## src/rtl/regfile_pkg.sv

```systemverilog
// Shared defaults, clear-engine state encoding and address-width helper for regfile_mp.
package regfile_pkg;

  localparam int XLEN_DEF = 32;
  localparam int NREG_DEF = 32;
  localparam int NRD_DEF  = 2;

  typedef enum logic {
    CLR_IDLE = 1'b0,
    CLR_RUN  = 1'b1
  } clr_state_t;

  function automatic int aw_of(input int n);
    return (n > 1) ? $clog2(n) : 1;
  endfunction

endpackage

```

## src/rtl/regfile_mp_if.sv

```systemverilog
// Decode/writeback/debug-facing bundle of regfile_mp; master drives requests, slave is the file.
interface regfile_mp_if
  import regfile_pkg::*;
#(
  parameter int XLEN = XLEN_DEF,
  parameter int NREG = NREG_DEF,
  parameter int NRD  = NRD_DEF
);
  localparam int AW = aw_of(NREG);

  logic                 RE;
  logic [NRD*AW-1:0]    RA;
  logic [NRD*XLEN-1:0]  RD;
  logic [NRD-1:0]       RPEND;
  logic                 WE;
  logic [AW-1:0]        WA;
  logic [XLEN-1:0]      WD;
  logic                 RSV_EN;
  logic [AW-1:0]        RSV_A;
  logic                 CLR_REQ;
  logic                 CLR_BUSY;
  logic [AW-1:0]        DBG_SEL;
  logic [XLEN-1:0]      DBG;

  modport master (
    output RE, RA, WE, WA, WD, RSV_EN, RSV_A, CLR_REQ, DBG_SEL,
    input  RD, RPEND, CLR_BUSY, DBG
  );

  modport slave (
    input  RE, RA, WE, WA, WD, RSV_EN, RSV_A, CLR_REQ, DBG_SEL,
    output RD, RPEND, CLR_BUSY, DBG
  );

endinterface

```

## src/rtl/regfile_scoreboard.sv

```systemverilog
// Per-register pending bits: flush clears all, release clears one, reserve sets one (reserve wins).
module regfile_scoreboard
  import regfile_pkg::*;
#(
  parameter int NREG = NREG_DEF,
  parameter int NRD  = NRD_DEF,
  parameter int AW   = aw_of(NREG)
) (
  input  logic              CLK_DC,
  input  logic              RST,
  input  logic              flush,
  input  logic              rsv_en,
  input  logic [AW-1:0]     rsv_a,
  input  logic              rel_en,
  input  logic [AW-1:0]     rel_a,
  input  logic [NRD*AW-1:0] lk_a,
  output logic [NRD-1:0]    lk_pend
);

  logic [NREG-1:0] pend_q;

  // Later non-blocking assignment takes effect, so a same-address reserve overrides the release.
  always_ff @(posedge CLK_DC or negedge RST) begin
    if (!RST) begin
      pend_q <= '0;
    end else if (flush) begin
      pend_q <= '0;
    end else begin
      if (rel_en) pend_q[rel_a] <= 1'b0;
      if (rsv_en) pend_q[rsv_a] <= 1'b1;
    end
  end

  for (genvar g = 0; g < NRD; g++) begin : g_lk
    assign lk_pend[g] = pend_q[lk_a[g*AW +: AW]];
  end

endmodule

```

## src/rtl/regfile_mp.sv

```systemverilog
// Multi-read-port register file with pending scoreboard, bulk-clear engine and debug tap.
// Optional write-to-read bypass enabled by defining REGFILE_BYPASS_EN.
//
// state    | meaning
// CLR_IDLE | normal operation; writes, reserves and clear requests accepted
// CLR_RUN  | zeroing one register per cycle from x1 up to x(NREG-1)
module regfile_mp
  import regfile_pkg::*;
#(
  parameter int XLEN = XLEN_DEF,
  parameter int NREG = NREG_DEF,
  parameter int NRD  = NRD_DEF
) (
  input logic         CLK_DC,
  input logic         RST,
  regfile_mp_if.slave bus
);

  localparam int AW = aw_of(NREG);

  clr_state_t      state_q, state_d;
  logic [AW-1:0]   idx_q, idx_d;
  logic [XLEN-1:0] regs   [NREG];
  logic [XLEN-1:0] rd_q   [NRD];
  logic [XLEN-1:0] rd_nxt [NRD];
  logic [AW-1:0]   ra     [NRD];
  logic [NRD-1:0]  rpend_q, rp_nxt, lk_pend;
  logic [XLEN-1:0] dbg_q;
  logic            idle, wr_ok, rsv_ok, flush;

  assign idle   = (state_q == CLR_IDLE);
  assign wr_ok  = idle && bus.WE && (bus.WA != '0);
  assign rsv_ok = idle && bus.RSV_EN && (bus.RSV_A != '0);
  assign flush  = idle && bus.CLR_REQ;

  always_ff @(posedge CLK_DC or negedge RST) begin
    if (!RST) begin
      state_q <= CLR_IDLE;
      idx_q   <= '0;
    end else begin
      state_q <= state_d;
      idx_q   <= idx_d;
    end
  end

  always_comb begin
    state_d = state_q;
    idx_d   = idx_q;
    case (state_q)
      CLR_IDLE: begin
        if (bus.CLR_REQ) begin
          state_d = CLR_RUN;
          idx_d   = AW'(1);
        end
      end
      CLR_RUN: begin
        idx_d = idx_q + AW'(1);
        if (idx_q == AW'(NREG - 1)) state_d = CLR_IDLE;
      end
      default: state_d = CLR_IDLE;
    endcase
  end

  // x0 is never written, so its reset value keeps it hardwired to zero.
  always_ff @(posedge CLK_DC or negedge RST) begin
    if (!RST) begin
      for (int k = 0; k < NREG; k++) regs[k] <= '0;
    end else if (wr_ok) begin
      regs[bus.WA] <= bus.WD;
    end else if (state_q == CLR_RUN) begin
      regs[idx_q] <= '0;
    end
  end

  regfile_scoreboard #(
    .NREG (NREG),
    .NRD  (NRD),
    .AW   (AW)
  ) u_sb (
    .CLK_DC  (CLK_DC),
    .RST     (RST),
    .flush   (flush),
    .rsv_en  (rsv_ok),
    .rsv_a   (bus.RSV_A),
    .rel_en  (wr_ok),
    .rel_a   (bus.WA),
    .lk_a    (bus.RA),
    .lk_pend (lk_pend)
  );

  always_comb begin
    for (int i = 0; i < NRD; i++) begin
      ra[i]     = bus.RA[i*AW +: AW];
      rd_nxt[i] = (ra[i] == '0) ? '0 : regs[ra[i]];
      rp_nxt[i] = lk_pend[i];
`ifdef REGFILE_BYPASS_EN
      if (wr_ok && (bus.WA == ra[i])) begin
        rd_nxt[i] = bus.WD;
        rp_nxt[i] = rsv_ok && (bus.RSV_A == ra[i]);
      end
`endif
    end
  end

  always_ff @(posedge CLK_DC or negedge RST) begin
    if (!RST) begin
      for (int i = 0; i < NRD; i++) rd_q[i] <= '0;
      rpend_q <= '0;
    end else if (bus.RE) begin
      for (int i = 0; i < NRD; i++) rd_q[i] <= rd_nxt[i];
      rpend_q <= rp_nxt;
    end
  end

  always_ff @(posedge CLK_DC or negedge RST) begin
    if (!RST) dbg_q <= '0;
    else      dbg_q <= regs[bus.DBG_SEL];
  end

  for (genvar g = 0; g < NRD; g++) begin : g_rd
    assign bus.RD[g*XLEN +: XLEN] = rd_q[g];
  end

  assign bus.RPEND    = rpend_q;
  assign bus.DBG      = dbg_q;
  assign bus.CLR_BUSY = (state_q == CLR_RUN);

endmodule

```

## src/flat_wrapper.sv

```systemverilog
// flat-port wrapper written by rule: the top's interface ports become plain ports
module regfile_mp_flat import regfile_pkg::*;
#(
  parameter int XLEN = XLEN_DEF,
  parameter int NREG = NREG_DEF,
  parameter int NRD  = NRD_DEF
)
  (CLK_DC, RST, bus_RE, bus_RA, bus_WE, bus_WA, bus_WD, bus_RSV_EN, bus_RSV_A, bus_CLR_REQ, bus_DBG_SEL, bus_RD, bus_RPEND, bus_CLR_BUSY, bus_DBG);
  regfile_mp_if #(.XLEN(XLEN), .NREG(NREG), .NRD(NRD)) bus_i ();
  input logic CLK_DC;
  input logic RST;
  input wire logic [$bits(bus_i.RE)-1:0] bus_RE;
  input wire logic [$bits(bus_i.RA)-1:0] bus_RA;
  input wire logic [$bits(bus_i.WE)-1:0] bus_WE;
  input wire logic [$bits(bus_i.WA)-1:0] bus_WA;
  input wire logic [$bits(bus_i.WD)-1:0] bus_WD;
  input wire logic [$bits(bus_i.RSV_EN)-1:0] bus_RSV_EN;
  input wire logic [$bits(bus_i.RSV_A)-1:0] bus_RSV_A;
  input wire logic [$bits(bus_i.CLR_REQ)-1:0] bus_CLR_REQ;
  input wire logic [$bits(bus_i.DBG_SEL)-1:0] bus_DBG_SEL;
  output wire logic [$bits(bus_i.RD)-1:0] bus_RD;
  output wire logic [$bits(bus_i.RPEND)-1:0] bus_RPEND;
  output wire logic [$bits(bus_i.CLR_BUSY)-1:0] bus_CLR_BUSY;
  output wire logic [$bits(bus_i.DBG)-1:0] bus_DBG;
  assign bus_i.RE = bus_RE;
  assign bus_i.RA = bus_RA;
  assign bus_i.WE = bus_WE;
  assign bus_i.WA = bus_WA;
  assign bus_i.WD = bus_WD;
  assign bus_i.RSV_EN = bus_RSV_EN;
  assign bus_i.RSV_A = bus_RSV_A;
  assign bus_i.CLR_REQ = bus_CLR_REQ;
  assign bus_i.DBG_SEL = bus_DBG_SEL;
  assign bus_RD = bus_i.RD;
  assign bus_RPEND = bus_i.RPEND;
  assign bus_CLR_BUSY = bus_i.CLR_BUSY;
  assign bus_DBG = bus_i.DBG;
  regfile_mp #(.XLEN(XLEN), .NREG(NREG), .NRD(NRD)) u_core (.CLK_DC(CLK_DC), .RST(RST), .bus(bus_i));
endmodule
```

## config.mk

```make
export PLATFORM = asap7
export DESIGN_NAME = regfile_mp_flat
export DESIGN_NICKNAME = d
export VERILOG_FILES = /design/src/rtl/regfile_pkg.sv /design/src/rtl/regfile_mp_if.sv /design/src/rtl/regfile_scoreboard.sv /design/src/rtl/regfile_mp.sv /design/src/flat_wrapper.sv
export SDC_FILE = /design/constraint.sdc
export NUM_CORES = 2
export LEC_CHECK = 0
export ABC_AREA = 1
export BUFFER_PORTS_ARGS = -buffer_cell BUFx4_ASAP7_75t_R
export CAP_MARGIN = 25
export CORE_MARGIN = 3
export CORE_UTILIZATION = 26
export CORNER = BC
export CTS_CLUSTER_DIAMETER = 40
export DETAILED_ROUTE_END_ITERATION = 7
export PLACE_DENSITY = 0.43
export SYNTH_ARGS = -nofsm -noshare
export SYNTH_HDL_FRONTEND = slang
export SYNTH_SLANG_ARGS = --single-unit
```

## constraint.sdc

```tcl
# times in ps, capacitances in fF
create_clock -name CLK_DC -period 670 [get_ports CLK_DC]
set_input_delay 33.5 -clock CLK_DC [delete_from_list [all_inputs] [get_ports CLK_DC]]
set_output_delay 33.5 -clock CLK_DC [all_outputs]
set_load 0.5 [all_outputs]
```

Yosys cells after proc, flatten, opt, wreduce, memory -nomap -nowiden
Cells that the tools add are included.
- $add $sub $neg: 1
- $lt $le $gt $ge: 13
- equal/unequal tests: 2
- multiplexer cells: 35
- bitwise operators: 11
- reduce and logical (&&, ||, !) cells: 14
- operators by type and width (operator ; number):
    1024-bit two-way mux ; 2
    1024-bit AND ; 1
    1024-bit bitwise mux ; 1
    1024-bit inverter ; 1
    32-bit binary-select mux with 5-bit select ; 3
    32-bit two-way mux ; 14
    32-bit demux with 5-bit select ; 2
    32-bit AND ; 1
    32-bit inverter ; 1
    32-bit OR ; 1
    6-bit >= comparator (second input constant) ; 5
    5-bit inverter with 6-bit output ; 5
    5-bit by 6-bit < comparator with 1-bit output (second input constant) ; 4
    6-bit by 1-bit < comparator with 1-bit output (second input constant) ; 2
    1-bit binary-select mux with 5-bit select ; 2
    1-bit demux with 5-bit select ; 2
    5-bit by 1-bit >= comparator with 1-bit output (second input constant) ; 2
    5-bit zero test ; 2
    5-bit case mux with 2 select lines ; 1
    5-bit nonzero test ; 2
    1-bit logical AND ; 9
    1-bit two-way mux ; 6
    5-bit by 1-bit adder with 5-bit output (second input constant) ; 1
    5-bit == test (second input constant) ; 1
    5 further kinds ; 5
- register bits: 1160
- bits of input ports: 63
- word-level logic and storage cells: 115

Longest topological paths before layout
- word-level depth: 11
- depth in mapped cells: 11

Hierarchy
Synthesis repeated with hierarchy kept, for this count alone.
- cell total of the unflattened synthesis: 9586
- area, all modules: 1275.181 um^2
- by module, submodules not included (module ; times used ; cells each ; area each (um^2) ; sequential area each (um^2)):
    regfile_mp ; 1 ; 9237 ; 1233.818 ; 427.602
    regfile_scoreboard ; 1 ; 349 ; 41.363 ; 12.131

Worst setup path after synthesis
No wires, ideal clock.
- path type: register to register
- start point: register u_core.state_q, in the netlist u_core.bus.CLR_BUSY
- end point: register u_core.regs[769] (netlist name)
- library setup time: 7.0 ps
- arrival time: 221.7 ps
- required time: 663.0 ps
- setup slack: 441.3 ps
- cell stages (with the launch flop): 11
- buffers on the path: 4
- clock period less this slack: 228.7 ps
- cells stage by stage: DFFASRHQNx1 BUFx3 AND2x4 OAI21x1 INVx3 BUFx4f BUFx6f AOI21x1 AOI21x1 BUFx6f OAI22x1
- word-level cells in the longest chain between the ends: 4
- elaborated cells on any way between the ends: 5
- classes of those cells: 1 x mux; 1 x bitwise; 3 x reduce/logical
- RTL lines (element ; line ; text):
    from (decl) ; regfile_mp.sv:21 ; clr_state_t state_q, state_d;
    from (signal assigned) ; regfile_mp.sv:41 ; state_q <= state_d;
    1-bit inverter ; n/a ;
    1-bit logical AND (2 in a row) ; regfile_mp.sv:32 ; assign wr_ok = idle && bus.WE && (bus.WA != '0);
    1024-bit two-way mux or 2-bit nonzero test (tied branches) ; n/a ;
    to (signal, indexed assignment) ; regfile_mp.sv:69 ; regs[bus.WA] <= bus.WD;
    to (decl) ; regfile_mp.sv:23 ; logic [XLEN-1:0] regs [NREG];
Parallel ways exist; a longest one is shown, timed or not.
A chain may end at the register's enable or synchronous reset.

Worst setup path after layout
- start point: register u_core.state_q, in the netlist u_core.bus.CLR_BUSY
- end point: register u_core.regs[408] (netlist name)
The elaborated chain is that of the path after synthesis.

==> results.md <==
* Detailed Route Iter0 Violations at roughly 2200
* Post-CTS setup buffer count at 0
* Initial Util at a little over a quarter
* Post-synth top flop: DFFASRHQNx1
* Vias per cell at 9.68
* DR vias at about 110k
* Grt ovf at 0
* Leading area contributor after synthesis: DFFASRHQNx1
* GRT M4 Usage at under 10%
* Final count of pins violating max slew at 10
* Failing checks: max-slew violations
* Routed wl M3 at between 20000 and 30000 µm
* Clk slew on worst S/H paths at 13 ps
* Hold wc startpoint: bus_WD[30]
* PD cells at 7460 nW/µm²
* Worst path bufs/invs at 3
* First-pass GRT wire length at between 70000 and 80000 µm
* Share of the synthesized area in the top cell type at between 30% and 40%
* Hold Path Class: input port to flip-flop
* Number of antenna diodes at 0
* Fin crit period at about 460 ps
* R2R cell count at 9
* Stages on worst setup path at 9
* DPL Wire Length at around 36000 µm
* Longest Clk Path Bufs at 4
* H-tree levels at 3
* Syn avg cell area at about 0.13 µm²
* ANT nets after route at 0
* Worst setup margin at between 200 and 250 ps
* M3 GRT Util at a little under a quarter
* Synth cell types at 33
* Worst-path fanout max at 30
* Critical path type: flip-flop to flip-flop
* Setup TNS at 0 ps
* Gr busiest metal: M2
* Die Area at a little under 6000 µm²
* Setup Viol. Count Final at 0
* GRT M2 Usage at 27.1%
* Worst R2R End: u_core.regs[408]$_DFFE_PN0P_
* Slowest-stage cell, CP: INVx3
* Min-Delay Endpoint: u_core.regs[766]$_DFFE_PN0P_
* Max cap viols at 0
* Synth area leaders: DFFASRHQNx1 34%, OAI21x1 11%, AOI21x1 11%
* Pre-antenna DRT Iters at 4
* Worst-Margin Slew at ~330 ps
* Fin. Hold Viols at 0
* Tcrit/Tclk final at between 60% and 70%
* Vias in the first global route at around 90000
* P_leak at ~0.63 µW
* CTS Root Cell: BUFx16f
* IO buf count at 161
* Post-DR wirelength/cell at just over 5 µm
* Non-Filler Instances at about 12000
* Slew HR at -3.63%
* CP Launch Point: u_core.bus.CLR_BUSY$_DFF_PN0_
* Final nets at 10800
* Share of layout cells above drive strength 1 at approximately 15%
* RR Startpoint: u_core.bus.CLR_BUSY$_DFF_PN0_
* Largest net degree at the start of global routing at 95
* CP Cell Sequence: AND2x4, OAI21x1, BUFx3, INVx3, NAND2x2, NAND2x1, BUFx3, AO21x1, OAI21x1
* CP endpoint kind: flip-flop
* Netlist Area Pre-Place at 1280 µm²
* Sequential share of the synthesized area at between 30% and 40%
* TritonCTS clock tree: built
* Hold_ws at a little under 20 ps
* Core Box Area at 4880 µm²
* Startpoint Class: flip-flop
* Io pins at ~160
* Setup WS pre-CTS at around 190 ps
* Cell count after synthesis at around 9700
* Fillers at between 20000 and 25000
* M4 wire len at about 7300 µm
* Critical Path AT at 545 ps
* R2R Setup Slk at between 200 and 250 ps
* Die Wd at 76.1 µm
* Max IR drop VDD at around 3.3 mV
* Number of CTS-inserted buffers at slightly below 80
* Hold path depth at 5
* Yosys warns at 1
* Gpl congestion at approximately 0.6
* Std-Cell Rows at between 200 and 300
* Synth top cells by count: 1209 x AO21x1, 1202 x OAI21x1, 1167 x AOI21x1
* FMAX at between 2000 and 2500 MHz
* RSZ-0062 raised after global routing: false
* Crit-path leading delay family: buffers and inverters
* Top-count cell post-synth: AO21x1
* Slowest Stage Delay on Critical Path at around 62 ps
* GRT Total Usage at 11.6%
* CTS sink count at 1160
* Post-Route Skew at roughly 14 ps
* WL M2 at 22200 µm
* Worst endpoint required time at 751 ps
* Flops & latches, synth at 1160
* Placed Instances at approximately 11000
* Skew-Pair Late Insertion Delay at just over 100 ps
* Synth-to-Final Area Change at 9.78%
* Status: finished with violations
* Die span in y at 76.1 µm
* Drt drc at 0
* DRT Wirelength at between 50000 and 60000 µm
* Share of synthesized flip-flops with an asynchronous set or reset at between 90% and 100%
[through the flow]
step	total power (µW)	util, %	area [µm²]
2_1_floorplan	6340	-	1330
3_3_place_gp	7360	27.2	1330
3_5_place_dp	7390	27.3	1330
4_1_cts	10400	28.7	1400
5_1_grt	10700	28.7	1400
6_report	10500	28.7	1400
[what timing repair did]
item / CTS / global route
hold buffers: 323 / 0
resized for setup: 0 / 0
endpoints found under the hold margin: 1210 / 0
[worst max-delay path by stage]
stage                              endpoint  slack [ps]
2_1_floorplan  u_core.regs[769]$_DFFE_PN0P_         441
3_3_place_gp   u_core.regs[296]$_DFFE_PN0P_         181
3_5_place_dp   u_core.regs[293]$_DFFE_PN0P_         186
4_1_cts        u_core.regs[749]$_DFFE_PN0P_         225
5_1_grt        u_core.regs[408]$_DFFE_PN0P_         206
6_report       u_core.regs[408]$_DFFE_PN0P_         207
[state kept, by name, indices dropped and copies added (netlist names)]
register / count
u_core.bus.DBG: 32
u_core.bus.RPEND: 2
u_core.u_sb.pend_q: 32
u_core.idx_q: 5
u_core.bus.CLR_BUSY: 1
u_core.regs: 1024
u_core.bus.RD: 64
[cell type report]
type / instances / area [µm²] / share of cell area (%)
timing repair buffer: 836 / 83.6 / 5.96
tie: 1160 / 50.7 / 3.62
inverter: 668 / 29.8 / 2.13
clock inverter: 20 / 1.95 / 0.139
clock buffer: 119 / 40.9 / 2.92
multi-input combinational: 6845 / 733 / 52.3
sequential: 1160 / 440 / 31.4
tap: 776 / 22.6 / 1.61
[worst min-delay path, delay by kind of cell]
kind,cells,cell delay [ps]
buffers and inverters,3,60
and+or+nand+nor,1,19
AOI/OAI and AO/OA,1,7
[report_power, final]
part	leakage (µW)	internal (µW)	total [µW]	switching, µW
logic	0.466	1440	4020	2580
clock network	0.0430	1830	2940	1110
registers	0.118	2640	3500	866
total	0.627	5900	10500	4560
[per-layer routing]
metal,share of wire [%],up-vias
M5,2.0,20
M2,38,67700
M4,12,641
M7,0,-
M6,0.072,0
M3,48,9260
M1,-,34400
[layout by cell type, fill, tap and decap left out, types with 17 or more instances in the layout]
cell type | synthesis | final
BUFx6f | 15 | 95
AOI211x1 | 122 | 122
NAND2x2 | 1 | 17
BUFx4 | 14 | 153
INVx3 | 1 | 23
BUFx16f | 0 | 25
BUFx3 | 39 | 223
AND4x1 | 42 | 42
AO21x1 | 1209 | 1209
OR2x2 | 22 | 22
OAI21x1 | 1202 | 1202
INVx1 | 664 | 639
AOI21x1 | 1167 | 1167
BUFx24 | 0 | 73
BUFx2 | 923 | 334
OAI22x1 | 704 | 704
BUFx12 | 0 | 20
AOI22x1 | 17 | 17
NAND2x1 | 1024 | 1008
OA21x2 | 539 | 539
TIEHIx1 | 1 | 1160
NOR2x1 | 646 | 646
AND2x2 | 77 | 77
AND3x1 | 26 | 24
AOI221x1 | 17 | 17
DFFASRHQNx1 | 1160 | 1160
[logic make-up (layout without fill, tap and decap cells)]
group	count (synthesis)	in the layout	share of synthesized area, %
other cells	1	1160	0.00342
flops	1160	1160	34.4
simple gates	1854	1854	12.8
buf+inv	1676	1643	8.26
compound gates	4991	4991	44.5
Power figures use the tool's default switching activity.
